==> src/rtl/acq_frame_ctrl_if.sv <==
`default_nettype none
// +----------------------------------------------------------------------+
// | acq_frame_ctrl_if : capture-FIFO / Ethernet-session frame handshake  |
// | rev 1.0                                                              |
// +----------------------------------------------------------------------+
interface acq_frame_ctrl_if;
  logic i_fifo_empty;
  logic i_sink_full;
  logic o_fifo_rd;
  logic o_frame_wr;
  logic o_frame_start;
  logic o_frame_done;
  logic o_frame_abort;

  modport master (
    input  i_fifo_empty, i_sink_full,
    output o_fifo_rd, o_frame_wr, o_frame_start, o_frame_done, o_frame_abort
  );

  modport slave (
    output i_fifo_empty, i_sink_full,
    input  o_fifo_rd, o_frame_wr, o_frame_start, o_frame_done, o_frame_abort
  );
endinterface
`default_nettype wire

==> src/rtl/acq_frame_ctrl.sv <==
`default_nettype none
// +----------------------------------------------------------------------+
// | acq_frame_ctrl : trigger-driven frame scheduler, capture FIFO -> ETH |
// | rev 1.0                                                              |
// +----------------------------------------------------------------------+
module acq_frame_ctrl #(
  parameter int          SYNC_STAGES = 2,
  parameter logic [15:0] TIMEOUT     = 16'd50000
) (
  input  wire logic        i_clk,
  input  wire logic        i_rst_n,
  input  wire logic        i_run,
  input  wire logic        i_trig,
  input  wire logic [15:0] i_frame_size,
  acq_frame_ctrl_if.master bus,
  output logic [15:0]      o_frame_cnt,
  output logic [7:0]       o_drop_cnt,
  output logic             o_busy
);

  typedef enum logic [1:0] {
    IDLE   = 2'd0,
    STREAM = 2'd1,
    CLOSE  = 2'd2
  } state_t;

  localparam logic [15:0] c_wd_last = TIMEOUT - 16'd1;

  state_t                 state_q;
  logic [SYNC_STAGES-1:0] sync_q;
  logic                   hist_q;
  logic                   rise_q;
  logic [15:0]            size_q;
  logic [15:0]            byte_q;
  logic [15:0]            wd_q;
  logic [15:0]            frame_cnt_q;
  logic [7:0]             drop_q;
  logic                   start_q;
  logic                   done_q;
  logic                   abort_q;

  logic [15:0]            eff_size_w;
  logic [15:0]            byte_d;
  logic [7:0]             drop_d;
  logic                   rd_w;

  // Odd sizes round down to whole 16-bit FIFO words.
  assign eff_size_w = i_frame_size & 16'hFFFE;
  assign rd_w       = (state_q == STREAM) & ~bus.i_fifo_empty & ~bus.i_sink_full;
  assign byte_d     = byte_q + 16'd2;
  assign drop_d     = (drop_q == 8'hFF) ? drop_q : drop_q + 8'd1;

  // Edge detect is registered so the FSM sees a clean one-cycle request.
  always_ff @(posedge i_clk) begin
    if (!i_rst_n) begin
      sync_q <= '0;
      hist_q <= 1'b0;
      rise_q <= 1'b0;
    end else begin
      sync_q <= {sync_q[SYNC_STAGES-2:0], i_trig};
      hist_q <= sync_q[SYNC_STAGES-1];
      rise_q <= sync_q[SYNC_STAGES-1] & ~hist_q;
    end
  end

  always_ff @(posedge i_clk) begin
    if (!i_rst_n) begin
      state_q     <= IDLE;
      size_q      <= '0;
      byte_q      <= '0;
      wd_q        <= '0;
      frame_cnt_q <= '0;
      drop_q      <= '0;
      start_q     <= 1'b0;
      done_q      <= 1'b0;
      abort_q     <= 1'b0;
    end else begin
      start_q <= 1'b0;
      done_q  <= 1'b0;
      abort_q <= 1'b0;
      if (rise_q && state_q != IDLE) begin
        drop_q <= drop_d;
      end
      case (state_q)
        IDLE: begin
          if (rise_q && i_run && eff_size_w != 16'd0) begin
            state_q <= STREAM;
            size_q  <= eff_size_w;
            byte_q  <= '0;
            wd_q    <= '0;
            start_q <= 1'b1;
          end
        end
        STREAM: begin
          // Run drop wins; a read issued this cycle still went to the sink.
          if (!i_run) begin
            state_q <= IDLE;
            abort_q <= 1'b1;
          end else if (rd_w) begin
            byte_q <= byte_d;
            wd_q   <= '0;
            if (byte_d == size_q) begin
              state_q <= CLOSE;
              done_q  <= 1'b1;
            end
          end else if (wd_q == c_wd_last) begin
            state_q <= IDLE;
            abort_q <= 1'b1;
          end else begin
            wd_q <= wd_q + 16'd1;
          end
        end
        CLOSE: begin
          state_q     <= IDLE;
          frame_cnt_q <= frame_cnt_q + 16'd1;
        end
        default: state_q <= IDLE;
      endcase
    end
  end

  assign bus.o_fifo_rd     = rd_w;
  assign bus.o_frame_wr    = (state_q == STREAM);
  assign bus.o_frame_start = start_q;
  assign bus.o_frame_done  = done_q;
  assign bus.o_frame_abort = abort_q;
  assign o_frame_cnt       = frame_cnt_q;
  assign o_drop_cnt        = drop_q;
  assign o_busy            = (state_q != IDLE);

endmodule
`default_nettype wire
==> src/flat_wrapper.sv <==
// flat-port wrapper written by rule: the top's interface ports become plain ports
module acq_frame_ctrl_flat 
#(
  parameter int          SYNC_STAGES = 2,
  parameter logic [15:0] TIMEOUT     = 16'd50000
)
  (i_clk, i_rst_n, i_run, i_trig, i_frame_size, o_frame_cnt, o_drop_cnt, o_busy, bus_i_fifo_empty, bus_i_sink_full, bus_o_fifo_rd, bus_o_frame_wr, bus_o_frame_start, bus_o_frame_done, bus_o_frame_abort);
  acq_frame_ctrl_if bus_i ();
  input  wire logic i_clk;
  input  wire logic i_rst_n;
  input  wire logic i_run;
  input  wire logic i_trig;
  input  wire logic [15:0] i_frame_size;
  output logic [15:0] o_frame_cnt;
  output logic [7:0] o_drop_cnt;
  output logic o_busy;
  input wire logic [$bits(bus_i.i_fifo_empty)-1:0] bus_i_fifo_empty;
  input wire logic [$bits(bus_i.i_sink_full)-1:0] bus_i_sink_full;
  output wire logic [$bits(bus_i.o_fifo_rd)-1:0] bus_o_fifo_rd;
  output wire logic [$bits(bus_i.o_frame_wr)-1:0] bus_o_frame_wr;
  output wire logic [$bits(bus_i.o_frame_start)-1:0] bus_o_frame_start;
  output wire logic [$bits(bus_i.o_frame_done)-1:0] bus_o_frame_done;
  output wire logic [$bits(bus_i.o_frame_abort)-1:0] bus_o_frame_abort;
  assign bus_i.i_fifo_empty = bus_i_fifo_empty;
  assign bus_i.i_sink_full = bus_i_sink_full;
  assign bus_o_fifo_rd = bus_i.o_fifo_rd;
  assign bus_o_frame_wr = bus_i.o_frame_wr;
  assign bus_o_frame_start = bus_i.o_frame_start;
  assign bus_o_frame_done = bus_i.o_frame_done;
  assign bus_o_frame_abort = bus_i.o_frame_abort;
  acq_frame_ctrl #(.SYNC_STAGES(SYNC_STAGES), .TIMEOUT(TIMEOUT)) u_core (.i_clk(i_clk), .i_rst_n(i_rst_n), .i_run(i_run), .i_trig(i_trig), .i_frame_size(i_frame_size), .bus(bus_i), .o_frame_cnt(o_frame_cnt), .o_drop_cnt(o_drop_cnt), .o_busy(o_busy));
endmodule
==> config.mk <==
export PLATFORM = ihp-sg13g2
export DESIGN_NAME = acq_frame_ctrl_flat
export DESIGN_NICKNAME = d
export VERILOG_FILES = /design/src/rtl/acq_frame_ctrl_if.sv /design/src/rtl/acq_frame_ctrl.sv /design/src/flat_wrapper.sv
export SDC_FILE = /design/constraint.sdc
export NUM_CORES = 1
export LEC_CHECK = 0
export ABC_CLOCK_PERIOD_IN_PS = 1800
export BUFFER_PORTS_ARGS = -buffer_cell sg13g2_buf_1
export CAP_MARGIN = 20
export CORE_ASPECT_RATIO = 0.75
export CORE_MARGIN = 25
export CORE_UTILIZATION = 55
export DETAILED_ROUTE_END_ITERATION = 7
export PLACE_DENSITY = 0.77
export SETUP_SLACK_MARGIN = 0.3
export SYNTH_ARGS = -nofsm -noshare
export SYNTH_HDL_FRONTEND = slang
export SYNTH_SLANG_ARGS = --single-unit
==> constraint.sdc <==
create_clock -name i_clk -period 1.8 [get_ports i_clk]
set_input_delay 0.54 -clock i_clk [delete_from_list [all_inputs] [get_ports i_clk]]
set_output_delay 0.54 -clock i_clk [all_outputs]
set_load 0.05 [all_outputs]
---- Yosys cells after proc, flatten, opt, wreduce, memory -nomap -nowiden ----
Index checks and enable logic that the tools add are counted.
W data, S select, Z words.
storage, ports and cells
  register bits ........................... 80
  output and inout port bits .............. 30
  word-level logic and storage cells ...... 68
operators by class
  add/subtract/negate cells ............... 4
  eq/ne operators ......................... 11
  muxes and demuxes ....................... 19
  bitwise operators ....................... 7
  reduce and logical (&&, ||, !) cells .... 15
operators with widths
  cell                     number
  $mux W16                 6
  $pmux W16 S2             2
  $add A16 B1 Y16 const B  2
  $add A16 B2 Y16 const B  1
  $eq A16 B16 Y1           1
  $eq A16 B16 Y1 const B   1
  $reduce_bool A16 Y1      1
  $reduce_and A4 Y1        3
  $mux W2                  5
  $add A8 B1 Y8 const B    1
  $eq A8 B8 Y1 const B     1
  $ne A4 B3 Y1 const B     2
  $reduce_and A2 Y1        4
  $mux W1                  5
  $ne A2 B2 Y1 const B     2
  $not A1 Y1               4
  $pmux W2 S2              1
  $reduce_bool A2 Y1       2
  $and A1 B1 Y1            3
  $logic_and A1 B1 Y1      3
  $ne A3 B3 Y1 const B     1
  $reduce_and A3 Y1        1
  $eq A2 B1 Y1 const B     1
  $eq A2 B2 Y1 const B     1
  2 further kinds          2

---- Depth between registers and ports, before layout ----
Gate-level depths: netlist of run 1.
  depth after elaboration ................. 6
  mapped depth ............................ 10

---- Worst setup path before layout of run 1 ----
No wires, ideal clock.
  kind .................................... input -> register
  start ................................... in i_frame_size[8]
  end ..................................... reg u_core.wd_q[7]
  data arrival time ....................... 1.517 ns
  slack ................................... 0.165 ns
  stages .................................. 9
  path buffers ............................ 3
  path through ............................ nor4_1 -> nand4_1 -> buf_2 -> and2_1 -> buf_1 -> a21o_1 -> buf_4 -> and3_1 -> mux2_1
between the ends
  cells in the longest elaborated chain, start to end .. 4
RTL lines
  item                                line                   text
  start: declaration                  flat_wrapper.sv:13     input wire logic [15:0] i_frame_size;
  $reduce_bool A16 Y1                 acq_frame_ctrl.sv:86   if (rise_q && i_run && eff_size_w != 16'd0) begin
  $logic_and A1 B1 Y1                 acq_frame_ctrl.sv:86
  $ne A2 B1 Y1 (no source line)       -
  $reduce_and A4 Y1 (no source line)  -
  end signal: assignment              acq_frame_ctrl.sv:110  wd_q <= wd_q + 16'd1;
  end: declaration                    acq_frame_ctrl.sv:35   logic [15:0] wd_q;
Every way passes these cells.
A chain may end at the register's enable or synchronous reset.

---- Worst setup path after layout of run 1 ----
  start ................................... in bus_i_fifo_empty
  end ..................................... out bus_o_fifo_rd
between the ends
  cells in the longest elaborated chain, start to end .. 3
RTL lines
  item                         line                  text
  start: declaration           flat_wrapper.sv:17    input wire logic [$bits(bus_i.i_fifo_empty)-1:0] bus_i_fifo_empty;
  $not A1 Y1                   acq_frame_ctrl.sv:49  assign rd_w = (state_q == STREAM) & ~bus.i_fifo_empty & ~bus.i_sink_full;
  $and A1 B1 Y1 (2 in series)  acq_frame_ctrl.sv:49
  end: declaration             flat_wrapper.sv:19    output wire logic [$bits(bus_i.o_fifo_rd)-1:0] bus_o_fifo_rd;
Every way passes these cells.

==> results of run 1 <==
==> routing by layer <==
metal	wire, um	track usage (%)	vias up	share of wire (%)
Metal5	49	0	-	0.32
Metal4	582	0.152	4	3.7
Metal3	7060	11.5	105	45
Metal2	7860	17.7	1801	51
Metal1	-	-	2098	-
==> per-stage QoR <==
stage	instances	power (W)	instance area, sq um
floorplan	595	0.00247	8720
global placement	648	0.00250	9070
detailed placement	648	0.00251	9070
CTS	667	0.00441	9850
global route	682	0.00450	10100
finish	682	0.00439	10100
==> worst register-to-register path, stage delays in order (launching register included) <==
cell      delay [ns]
dfrbpq_1        0.25
buf_8           0.12
nand3_1         0.09
buf_1           0.11
nor3_1          0.10
a221oi_1        0.06
or4_1           0.24
or4_1           0.21
nor3_1          0.11
==> final cells by class <==
type,instances,share of cell area [%]
inverter,19,1.13
clock inverter,1,0.0537
clock buffer,17,7.40
multi-input combinational,382,38.1
sequential,79,38.2
tie,79,5.66
timing repair buffer,105,9.40
==> power groups by stage <==
stage	clock, W	combinational, W	sequential, W
2_1_floorplan	0	0.0000612	0.00241
3_3_place_gp	0	0.0000917	0.00241
3_5_place_dp	0	0.0000939	0.00241
4_1_cts	0.00192	0.0000950	0.00239
5_1_grt	0.00199	0.000120	0.00239
6_report	0.00189	0.000107	0.00239
==> registers in the layout, indices dropped and copies added, names as in the netlist, 2 cells and up <==
name	flops
u_core.byte_q	15
u_core.o_drop_cnt	8
u_core.o_frame_cnt	16
u_core.size_q	15
u_core.state_q	2
u_core.sync_q	2
u_core.wd_q	16
==> synthesized netlist by cell type <==
master,instances,area (sq um)
a21o_1,10,127
a21oi_1,42,381
a21oi_2,3,43.5
a221oi_1,2,29.0
a22oi_1,3,32.5
and2_1,21,191
and3_1,8,102
and4_1,7,102
buf_1,19,138
buf_2,8,72.6
buf_4,5,72.6
buf_8,4,94.3
dfrbpq_1,79,3870
inv_1,18,98.0
inv_4,1,10.9
mux2_1,1,18.1
nand2_1,60,435
nand2b_1,7,63.5
nand3_1,32,290
nand3b_1,3,38.1
nand4_1,23,250
nor2_1,47,341
nor2b_1,5,45.4
nor3_1,16,145
nor3_2,1,16.3
nor4_1,9,98.0
nor4_2,1,21.8
o21ai_1,31,281
or2_1,2,18.1
or3_1,5,63.5
or4_1,4,58.1
tiehi,1,7.26
xnor2_1,24,348
xor2_1,15,218
==> path summary, 6_finish.rpt <==
kind / from / endpoint / slack (ns) / depth (start not counted)
worst max-delay path: bus_i_fifo_empty / bus_o_fifo_rd / 0.33 / 5
worst min-delay path: u_core.hist_q / u_core.rise_q / 0.24 / 1
worst max register to register: u_core.byte_q[3] / u_core.bus.o_frame_done / 0.37 / 8
worst min register to register: u_core.hist_q / u_core.rise_q / 0.24 / 1
==> what timing repair did <==
action,CTS,global route
setup endpoints to repair,3,41
resized for setup,4,31
setup buffers,1,15
hold endpoints to repair,0,0
pin swaps,1,10
==> cell families after synthesis <==
| logic type | Yosys count |
|---|---|
| AOI/OAI and AO/OA | 91 |
| other | 1 |
| buffers and inverters | 55 |
| DFF | 79 |
| muxes | 1 |
| and+or+nand+nor | 251 |
| xor gates and xnor gates | 39 |
==> metrics.log, run 1 <==
[metrics] number of rows created at floorplan: 27
[metrics] crit share post-route: 81.5%
[metrics] number of levels in the clock H-tree: 4
[metrics] total area of multi-input combinational cells: 3860 sq um
[metrics] share of layout cells above drive strength 1: 9.68%
[metrics] net total in the final layout: 705
[metrics] die span in y: 155 um
[metrics] critical path class: input pin to output port
[metrics] maximum capacitance violations: 0
[metrics] most frequent standard cell in the layout excluding fill and tap cells: buf_1
[metrics] # port buffers: 50
[metrics] register share of total power: 54.5%
[metrics] arrival time reported for the critical path endpoint: 0.93 ns
[metrics] critical path's largest stage delay: 0.10 ns
[metrics] portion of the post-synthesis area used by sequential elements: 47.7%
[metrics] violations in the final reports: max-fanout violations
[metrics] share of power burned in combinational logic: 2.4%
[metrics] buffers and inverters on the worst path: 3
[metrics] global routing usage summed across all routing layers: 7.15%
[metrics] overflow left after global routing: 0
[metrics] CTS buffer count: 17
[metrics] worst voltage drop across the vdd grid: 12.1 mV
[metrics] Iteration-0 DRC Markers: 236
[metrics] Residual DRC: 0
[metrics] area fraction in compound gates after synthesis: 11.0%
[metrics] # IOs: 52
[metrics] clock network fraction of total power: 43.0%
[metrics] crit path capture type: output port
[metrics] number of hold-repair buffers added at the cts stage: 0
[metrics] setup total negative slack: 0 ns
[metrics] run status: finished with violations
[metrics] clock slew at reported path FFs: 0.03 ns
[metrics] Yosys warnings: 1
[metrics] post-placement setup slack: 0.0294 ns
[metrics] Final Routed Wirelength: 15500 um
[metrics] remaining antenna violation count: 0
[metrics] combinational family with the most area after synthesis: simple AND/OR/NAND/NOR gates
[metrics] multiplexer share of the synthesized area: 0.223%
[metrics] routed wire length per instance: 22.8 um
[metrics] headroom to the max-slew limit: 88.8%
[metrics] setup clock skew after layout: 0.00527 ns
[metrics] highest-count cells in the layout ignoring fill and taps: buf_1 (84), tiehi (79), dfrbpq_1 (77)
[metrics] maximum number of pins on one net before global-route repair: 17
[metrics] routability congestion estimate from global placement: 0.520
[metrics] cell area after synthesis: 8120 sq um
[metrics] Initial DRT Pass Iterations: 4
[metrics] Reg area: 3870 sq um
[metrics] Cell Chain, Critical Path: buf_1 > nor2_2 > nand2_2 > inv_4 > buf_8
[metrics] achievable frequency: 682 MHz
[metrics] Crit Path Max Fanout: 4
[metrics] internal power of the cells: 0.00375 W
[metrics] half-perimeter wire length after detailed placement: 11800 um
[metrics] cells after synthesis: 517
[metrics] Core Box Area: 14300 sq um
[metrics] deepest clock path buffer count: 2
[metrics] clock tree from TritonCTS: done
[metrics] number of max-fanout violations in the final report: 1
[metrics] count of state elements after synthesis: 79
[metrics] number of hold-slack violations in the final timing report: 0
[metrics] inserted tap cell count: 0
[metrics] transition time of the tightest slew-check pin: 0.282 ns
[metrics] root cell of the clock tree: buf_8
[metrics] leakage power of the design: 318 nW
[metrics] global-route wire length before repair: 24600 um
[metrics] post-synthesis share of cell area spent on xor and xnor gates: 6.97%
[metrics] proportion of total power due to net switching: 14.4%
[metrics] final-layout worst hold slack: 0.243 ns
[metrics] number of global-route vias before repair: 3975
[metrics] number of pins with negative max-slew slack in the final report: 0
[metrics] overall die area: 29500 sq um
[metrics] final setup violating endpoints: 0
[metrics] initial antenna violation count: 0
[metrics] switching power: 0.000633 W
[metrics] Clock Latency Late Sink: 0.29 ns
[metrics] chip width: 190 um
[metrics] slowest library cell on the worst path: nand2_2
[metrics] Filler Cell Count: 657
[metrics] worst path setup slack after routing: 0.333 ns
[metrics] kind of start point of the critical path: input pin
[metrics] post-synthesis share of cell area spent on and, or, nand and nor gates: 28.1%
[metrics] Netlist cell types: 34
[metrics] number of clock sinks seen by CTS: 79
[metrics] required time worst endpoint: 1.26 ns
[metrics] min-delay worst type: register to register
[metrics] Mapped Avg Cell Area: 15.7 sq um
[metrics] initial core utilization: 57.0%
[metrics] delay-heaviest family, CP: buffers and inverters
[metrics] final standard cell utilization of the core: 71.1%
[metrics] count of vias placed by the detailed router: 4008
[metrics] total power divided by cell area: 433 nW/um^2
[metrics] count of antenna diodes in the layout: 0
[metrics] min cycle time layout: 1.47 ns
[metrics] via count normalized by instance count: 5.88
[metrics] Area growth syn-to-layout: 24.7%
[metrics] RSZ-0062 raised after global routing: true
Power figures use the tool's default switching activity.
==> run 2, diff against run 1 <==
- ABC_CLOCK_PERIOD_IN_PS: 1800 -> 1300
- CORE_UTILIZATION: 55 -> 53
- PLACE_DENSITY: 0.77 -> 0.78
- clock period: 1.8 -> 1.3 ns (I/O delays scaled with it)
==> metrics.log, run 2 (same netlist as run 1, synthesis figures left out) <==
[metrics] setup total negative slack: -1.65 ns (-1.65 ns)
[metrics] net total in the final layout: 843 (+20%)
[metrics] critical path class: register to register
[metrics] deepest clock path buffer count: 2 (unchanged)
[metrics] number of hold-slack violations in the final timing report: 0 (unchanged)
[metrics] clock tree from TritonCTS: done
[metrics] number of pins with negative max-slew slack in the final report: 0 (unchanged)
[metrics] headroom to the max-slew limit: 90.5% (+1.8 points)
[metrics] min cycle time layout: 1.43 ns
[metrics] remaining antenna violation count: 0 (unchanged)
[metrics] routability congestion estimate from global placement: 0.524 (+0.77%)
[metrics] Iteration-0 DRC Markers: 497 (+110%)
[metrics] number of cells on the worst hold path: 1 (unchanged)
[metrics] CTS buffer count: 17 (unchanged)
[metrics] total power divided by cell area: 510 nW/um^2 (+18%)
[metrics] Final Routed Wirelength: 22500 um (+45%)
[metrics] share of layout cells above drive strength 1: 27.0% (+17 points)
[metrics] crit share post-route: 110%
[metrics] inserted tap cell count: 0 (unchanged)
[metrics] transition time of the tightest slew-check pin: 0.238 ns (-0.0444 ns)
[metrics] chip width: 193 um (+1.4%)
[metrics] leakage power of the design: 253 nW (-20%)
[metrics] routed wire length per instance: 27.0 um (+18%)
[metrics] # IOs: 52 (unchanged)
[metrics] initial antenna violation count: 0 (unchanged)
[metrics] die span in y: 157 um (+1.3%)
[metrics] logic depth of the worst register-to-register path: 8 (unchanged)
[metrics] count of vias placed by the detailed router: 5104 (+27%)
[metrics] detailed-routing wirelength on Metal2: 12100 um (+54%)
[metrics] highest-count cells in the layout ignoring fill and taps: buf_1 (166), tiehi (79), buf_8 (50)
[metrics] overall die area: 30300 sq um (+2.7%)
[metrics] most frequent standard cell in the layout excluding fill and tap cells: buf_1
[metrics] number of levels in the clock H-tree: 4 (unchanged)
[metrics] number of standard cells in the layout, taps in and fillers out: 834 (+22%)
[metrics] maximum number of pins on one net before global-route repair: 17 (unchanged)
[metrics] violations in the final reports: max-fanout violations, negative setup slack
[metrics] achievable frequency: 697 MHz
[metrics] total Metal4 wirelength after detailed routing: 1910 um (+230%)
[metrics] kind of start point of the critical path: register
[metrics] global routing usage summed across all routing layers: 8.51% (+1.4 points)
[metrics] final setup violating endpoints: 34 (+34)
[metrics] crit path capture type: register
[metrics] number of global-route vias before repair: 4543 (+14%)
[metrics] min-delay worst type: register to register
[metrics] final-layout worst hold slack: 0.235 ns (-0.00822 ns)
[metrics] required time worst endpoint: 1.47 ns (+0.21 ns)
[metrics] Clock Latency Late Sink: 0.31 ns (+0.02 ns)
[metrics] count of antenna diodes in the layout: 0 (unchanged)
[metrics] # port buffers: 50 (unchanged)
[metrics] via count normalized by instance count: 6.12 (+4.1%)
[metrics] Area growth syn-to-layout: 53.7%
[metrics] Crit Path Max Fanout: 3 (-1)
[metrics] Residual DRC: 0 (unchanged)
[metrics] Filler Cell Count: 446 (-32%)
[metrics] worst voltage drop across the vdd grid: 7.05 mV (-42%)
[metrics] initial core utilization: 56.0% (-0.96 points)
[metrics] run status: finished with violations
[metrics] arrival time reported for the critical path endpoint: 1.60 ns (+0.67 ns)
[metrics] number of clock sinks seen by CTS: 79 (unchanged)
[metrics] routed length on Metal3: 8380 um (+19%)
[metrics] Initial DRT Pass Iterations: 4 (unchanged)
[metrics] Core Box Area: 14500 sq um (+1.7%)
[metrics] setup clock skew after layout: 0.0321 ns (+0.0268 ns)
[metrics] total instance count after detailed placement: 721 (+11%)
[metrics] worst path setup slack after routing: -0.134 ns (-0.468 ns)
[metrics] number of max-fanout violations in the final report: 1 (unchanged)
[metrics] number of rows created at floorplan: 27 (unchanged)
[metrics] maximum capacitance violations: 0 (unchanged)
[metrics] overflow left after global routing: 0 (unchanged)
[metrics] root cell of the clock tree: buf_8
[metrics] half-perimeter wire length after detailed placement: 12500 um (+5.9%)
[metrics] post-route total power: 0.00637 W (+45%)
[metrics] clock slew at reported path FFs: 0.03 ns (about the same)
[metrics] RSZ-0062 raised after global routing: true
[metrics] global-route wire length before repair: 29300 um (+19%)
==> run 2: repair_timing <==
| item | 4_1_cts | 5_1_grt |
|---|---|---|
| pin swaps | 48 | 52 |
| resized for setup | 161 | 71 |
| setup endpoints to repair | 92 | 104 |
| setup buffers | 47 | 34 |
| hold buffers | 0 | 0 |
==> run 2: worst paths after layout <==
| kind | startpoint | end | slack [ns] |
|---|---|---|---|
| worst min register to register | u_core.hist_q | u_core.rise_q | 0.23 |
| worst max-delay path | u_core.wd_q[3] | u_core.wd_q[15] | -0.13 |
| worst min-delay path | u_core.hist_q | u_core.rise_q | 0.23 |
| worst max register to register | u_core.wd_q[3] | u_core.wd_q[15] | -0.13 |
==> run 2: final cells by class <==
type | count | area [sq um] | area share (%)
Clock buffer | 31 | 851 | 6.82
Clock inverter | 1 | 5.44 | 0.0436
Timing Repair Buffer | 243 | 2870 | 23.0
Sequential cell | 79 | 3930 | 31.5
Tie cell | 79 | 573 | 4.59
Multi-Input combinational cell | 382 | 4120 | 33.0
Inverter | 19 | 132 | 1.06
==> run 2: per-layer routing <==
| layer | GRT usage [%] | vias up | share of wire, % |
|---|---|---|---|
| Metal5 | 0 | - | 0.54 |
| Metal4 | 0.435 | 11 | 8.5 |
| Metal3 | 12.5 | 340 | 37 |
| Metal2 | 22.3 | 2362 | 54 |
| Metal1 | - | 2391 | - |
==> run 2: critical path, stage by stage (launching register included) <==
cell and delay (ns):
dfrbpq_2 0.19, nand4_1 0.15, buf_2 0.12, buf_8 0.08
nor4_2 0.17, nand4_1 0.25, a21oi_2 0.14, nand4_1 0.13
o21ai_1 0.07
==> run 2: report_power, final <==
| group | switching (W) | internal [W] |
|---|---|---|
| clock | 0.000875 | 0.00197 |
| combinational | 0.000125 | 0.0000915 |
| sequential | 0.00000593 | 0.00331 |
| total | 0.00101 | 0.00537 |
==> run 2: through the flow <==
step | area (sq um) | util [%] | worst slack (ns)
2_1_floorplan | 8940 | - | -0.0989
3_3_place_gp | 9750 | 67.3 | -0.301
3_5_place_dp | 9750 | 67.3 | -0.360
4_1_cts | 11900 | 82.0 | -0.0715
5_1_grt | 12500 | 86.1 | -0.213
6_report | 12500 | 86.1 | -0.134
==> run 3, diff against run 2 <==
==> constraint.sdc (replaced) <==
create_clock -name i_clk -period 1.3 [get_ports i_clk]
set_input_delay 0.39 -clock i_clk [delete_from_list [all_inputs] [get_ports i_clk]]
set_output_delay 0.39 -clock i_clk [all_outputs]
set_load 0.01 [all_outputs]
==> metrics.log, run 3 (same netlist as run 1, synthesis figures left out) <==
[metrics] highest-count cells in the layout ignoring fill and taps: buf_1 (165), tiehi (79), dfrbpq_1 (47)
[metrics] initial core utilization: 56.0% (unchanged)
[metrics] number of hold-slack violations in the final timing report: 0 (unchanged)
[metrics] number of levels in the clock H-tree: 4 (unchanged)
[metrics] crit path capture type: register
[metrics] routability congestion estimate from global placement: 0.512 (-2.2%)
[metrics] min cycle time layout: 1.40 ns (-0.0329 ns)
[metrics] initial antenna violation count: 0 (unchanged)
[metrics] number of pins with negative max-slew slack in the final report: 0 (unchanged)
[metrics] RSZ-0062 raised after global routing: true
[metrics] detailed-routing wirelength on Metal2: 11200 um (-7.1%)
[metrics] routed length on Metal3: 8080 um (-3.6%)
[metrics] min-delay worst type: register to register
[metrics] Crit Path Max Fanout: 3 (unchanged)
[metrics] CTS buffer count: 17 (unchanged)
[metrics] total Metal4 wirelength after detailed routing: 970 um (-49%)
[metrics] routed wire length per instance: 24.7 um (-8.3%)
[metrics] worst voltage drop across the vdd grid: 5.11 mV (-28%)
[metrics] total power divided by cell area: 520 nW/um^2 (+1.8%)
[metrics] number of hold-repair buffers added at the cts stage: 0 (unchanged)
[metrics] overall die area: 30300 sq um (unchanged)
[metrics] final-layout worst hold slack: 0.239 ns (+0.00458 ns)
[metrics] kind of start point of the critical path: register
[metrics] number of rows created at floorplan: 27 (unchanged)
[metrics] critical path's largest stage delay: 0.18 ns (-0.07 ns)
[metrics] Initial DRT Pass Iterations: 5 (+1)
[metrics] # port buffers: 50 (unchanged)
[metrics] run status: finished with violations
[metrics] violations in the final reports: max-fanout violations, negative setup slack
[metrics] Final Routed Wirelength: 20300 um (-9.8%)
[metrics] post-route total power: 0.00631 W (-0.99%)
[metrics] slowest library cell on the worst path: dfrbpq_1
[metrics] Core Box Area: 14500 sq um (unchanged)
[metrics] leakage power of the design: 265 nW (+4.8%)
[metrics] number of global-route vias before repair: 4473 (-1.5%)
[metrics] global routing usage summed across all routing layers: 8.16% (-0.34 points)
[metrics] number of standard cells in the layout, taps in and fillers out: 821 (-1.6%)
[metrics] share of layout cells above drive strength 1: 25.5% (-1.5 points)
[metrics] achievable frequency: 714 MHz (+2.4%)
[metrics] crit share post-route: 108% (-2.5 points)
[metrics] # IOs: 52 (unchanged)
[metrics] deepest clock path buffer count: 2 (unchanged)
[metrics] maximum number of pins on one net before global-route repair: 17 (unchanged)
[metrics] post-placement setup slack: -0.326 ns (+0.0334 ns)
[metrics] critical path class: register to register
[metrics] worst path setup slack after routing: -0.101 ns (+0.0329 ns)
[metrics] global-route wire length before repair: 28400 um (-3.3%)
[metrics] root cell of the clock tree: buf_8
[metrics] Clock Latency Late Sink: 0.29 ns (-0.02 ns)
[metrics] chip width: 193 um (unchanged)
[metrics] number of max-fanout violations in the final report: 1 (unchanged)
[metrics] Cell Chain, Critical Path: nand4_1 > buf_2 > buf_1 > nor4_2 > nand4_1 > buf_2 > buf_1 > nand2_1 > xnor2_1 > nor2_1
[metrics] count of vias placed by the detailed router: 4770 (-6.5%)
[metrics] total instance count after detailed placement: 727 (+0.83%)
[metrics] inserted tap cell count: 0 (unchanged)
[metrics] setup clock skew after layout: 0.00846 ns (-0.0236 ns)
[metrics] clock slew at reported path FFs: 0.03 ns (about the same)
[metrics] overflow left after global routing: 0 (unchanged)
[metrics] arrival time reported for the critical path endpoint: 1.57 ns (-0.03 ns)
[metrics] transition time of the tightest slew-check pin: 0.251 ns (+0.0134 ns)
[metrics] number of clock sinks seen by CTS: 79 (unchanged)
[metrics] count of antenna diodes in the layout: 0 (unchanged)
[metrics] most frequent standard cell in the layout excluding fill and tap cells: buf_1
[metrics] final setup violating endpoints: 22 (-35%)
[metrics] final standard cell utilization of the core: 83.7% (-2.4 points)
[metrics] Iteration-0 DRC Markers: 370 (-26%)
[metrics] Area growth syn-to-layout: 49.4%
[metrics] remaining antenna violation count: 0 (unchanged)
[metrics] maximum capacitance violations: 0 (unchanged)
[metrics] via count normalized by instance count: 5.81 (-5.1%)
[metrics] die span in y: 157 um (unchanged)
[metrics] net total in the final layout: 831 (-1.4%)
[metrics] clock tree from TritonCTS: done
[metrics] Residual DRC: 0 (unchanged)
[metrics] headroom to the max-slew limit: 90.0% (-0.53 points)
[metrics] half-perimeter wire length after detailed placement: 13100 um (+4.4%)
[metrics] required time worst endpoint: 1.47 ns (about the same)
## run 3: repair_timing
item | CTS | global route
setup buffers | 26 | 37
pin swaps | 50 | 31
endpoints found under the setup margin | 91 | 94
resized for setup | 129 | 64
endpoints found under the hold margin | 0 | 0
## run 3: layout make-up
type                    instances  area, sq um
multi-input cells             382         4120
flip-flops and latches         79         3930
repair buffers                231         2540
fillers                       483         2360
clock buffers                  30          844
tie cells                      79          573
inverters                      19          123
clock inverters                 1         5.44
## run 3: critical path: cells and delay by family, from the launching register on
kind                   cells  cell delay, ns
buffers and inverters      4            0.44
AND/OR/NAND/NOR            5            0.57
XOR/XNOR                   1            0.11
flip-flops                 1            0.18
## run 3: stage by stage
stage / setup TNS (ns) / area (sq um)
2_1_floorplan: -0.161 / 8900
3_3_place_gp: -8.62 / 9690
3_5_place_dp: -12.00 / 9690
4_1_cts: -0.143 / 11400
5_1_grt: -3.30 / 12100
6_report: -0.784 / 12100
## run 3: where the power goes
group	switching (W)	internal [W]	total [W]
Combinational	0.000115	0.0000724	0.000187
Sequential	0.00000564	0.00331	0.00331
Clock	0.000852	0.00195	0.00281
## run 3: routing by layer
layer	share of wire [%]	track usage (%)	vias to the layer above
Metal3	40	12.3	204
Metal5	0.054	0	-
Metal4	4.8	0.0750	2
Metal1	-	-	2360
Metal2	55	21.4	2204
## run 3: final timing paths
check                 startpoint               to  slack, ns  cells after the start
setup / recovery  u_core.wd_q[3]  u_core.wd_q[14]      -0.10                     10
hold / removal     u_core.hist_q    u_core.rise_q       0.24                      1
setup reg to reg  u_core.wd_q[3]  u_core.wd_q[14]      -0.10                     10
hold reg to reg    u_core.hist_q    u_core.rise_q       0.24                      1
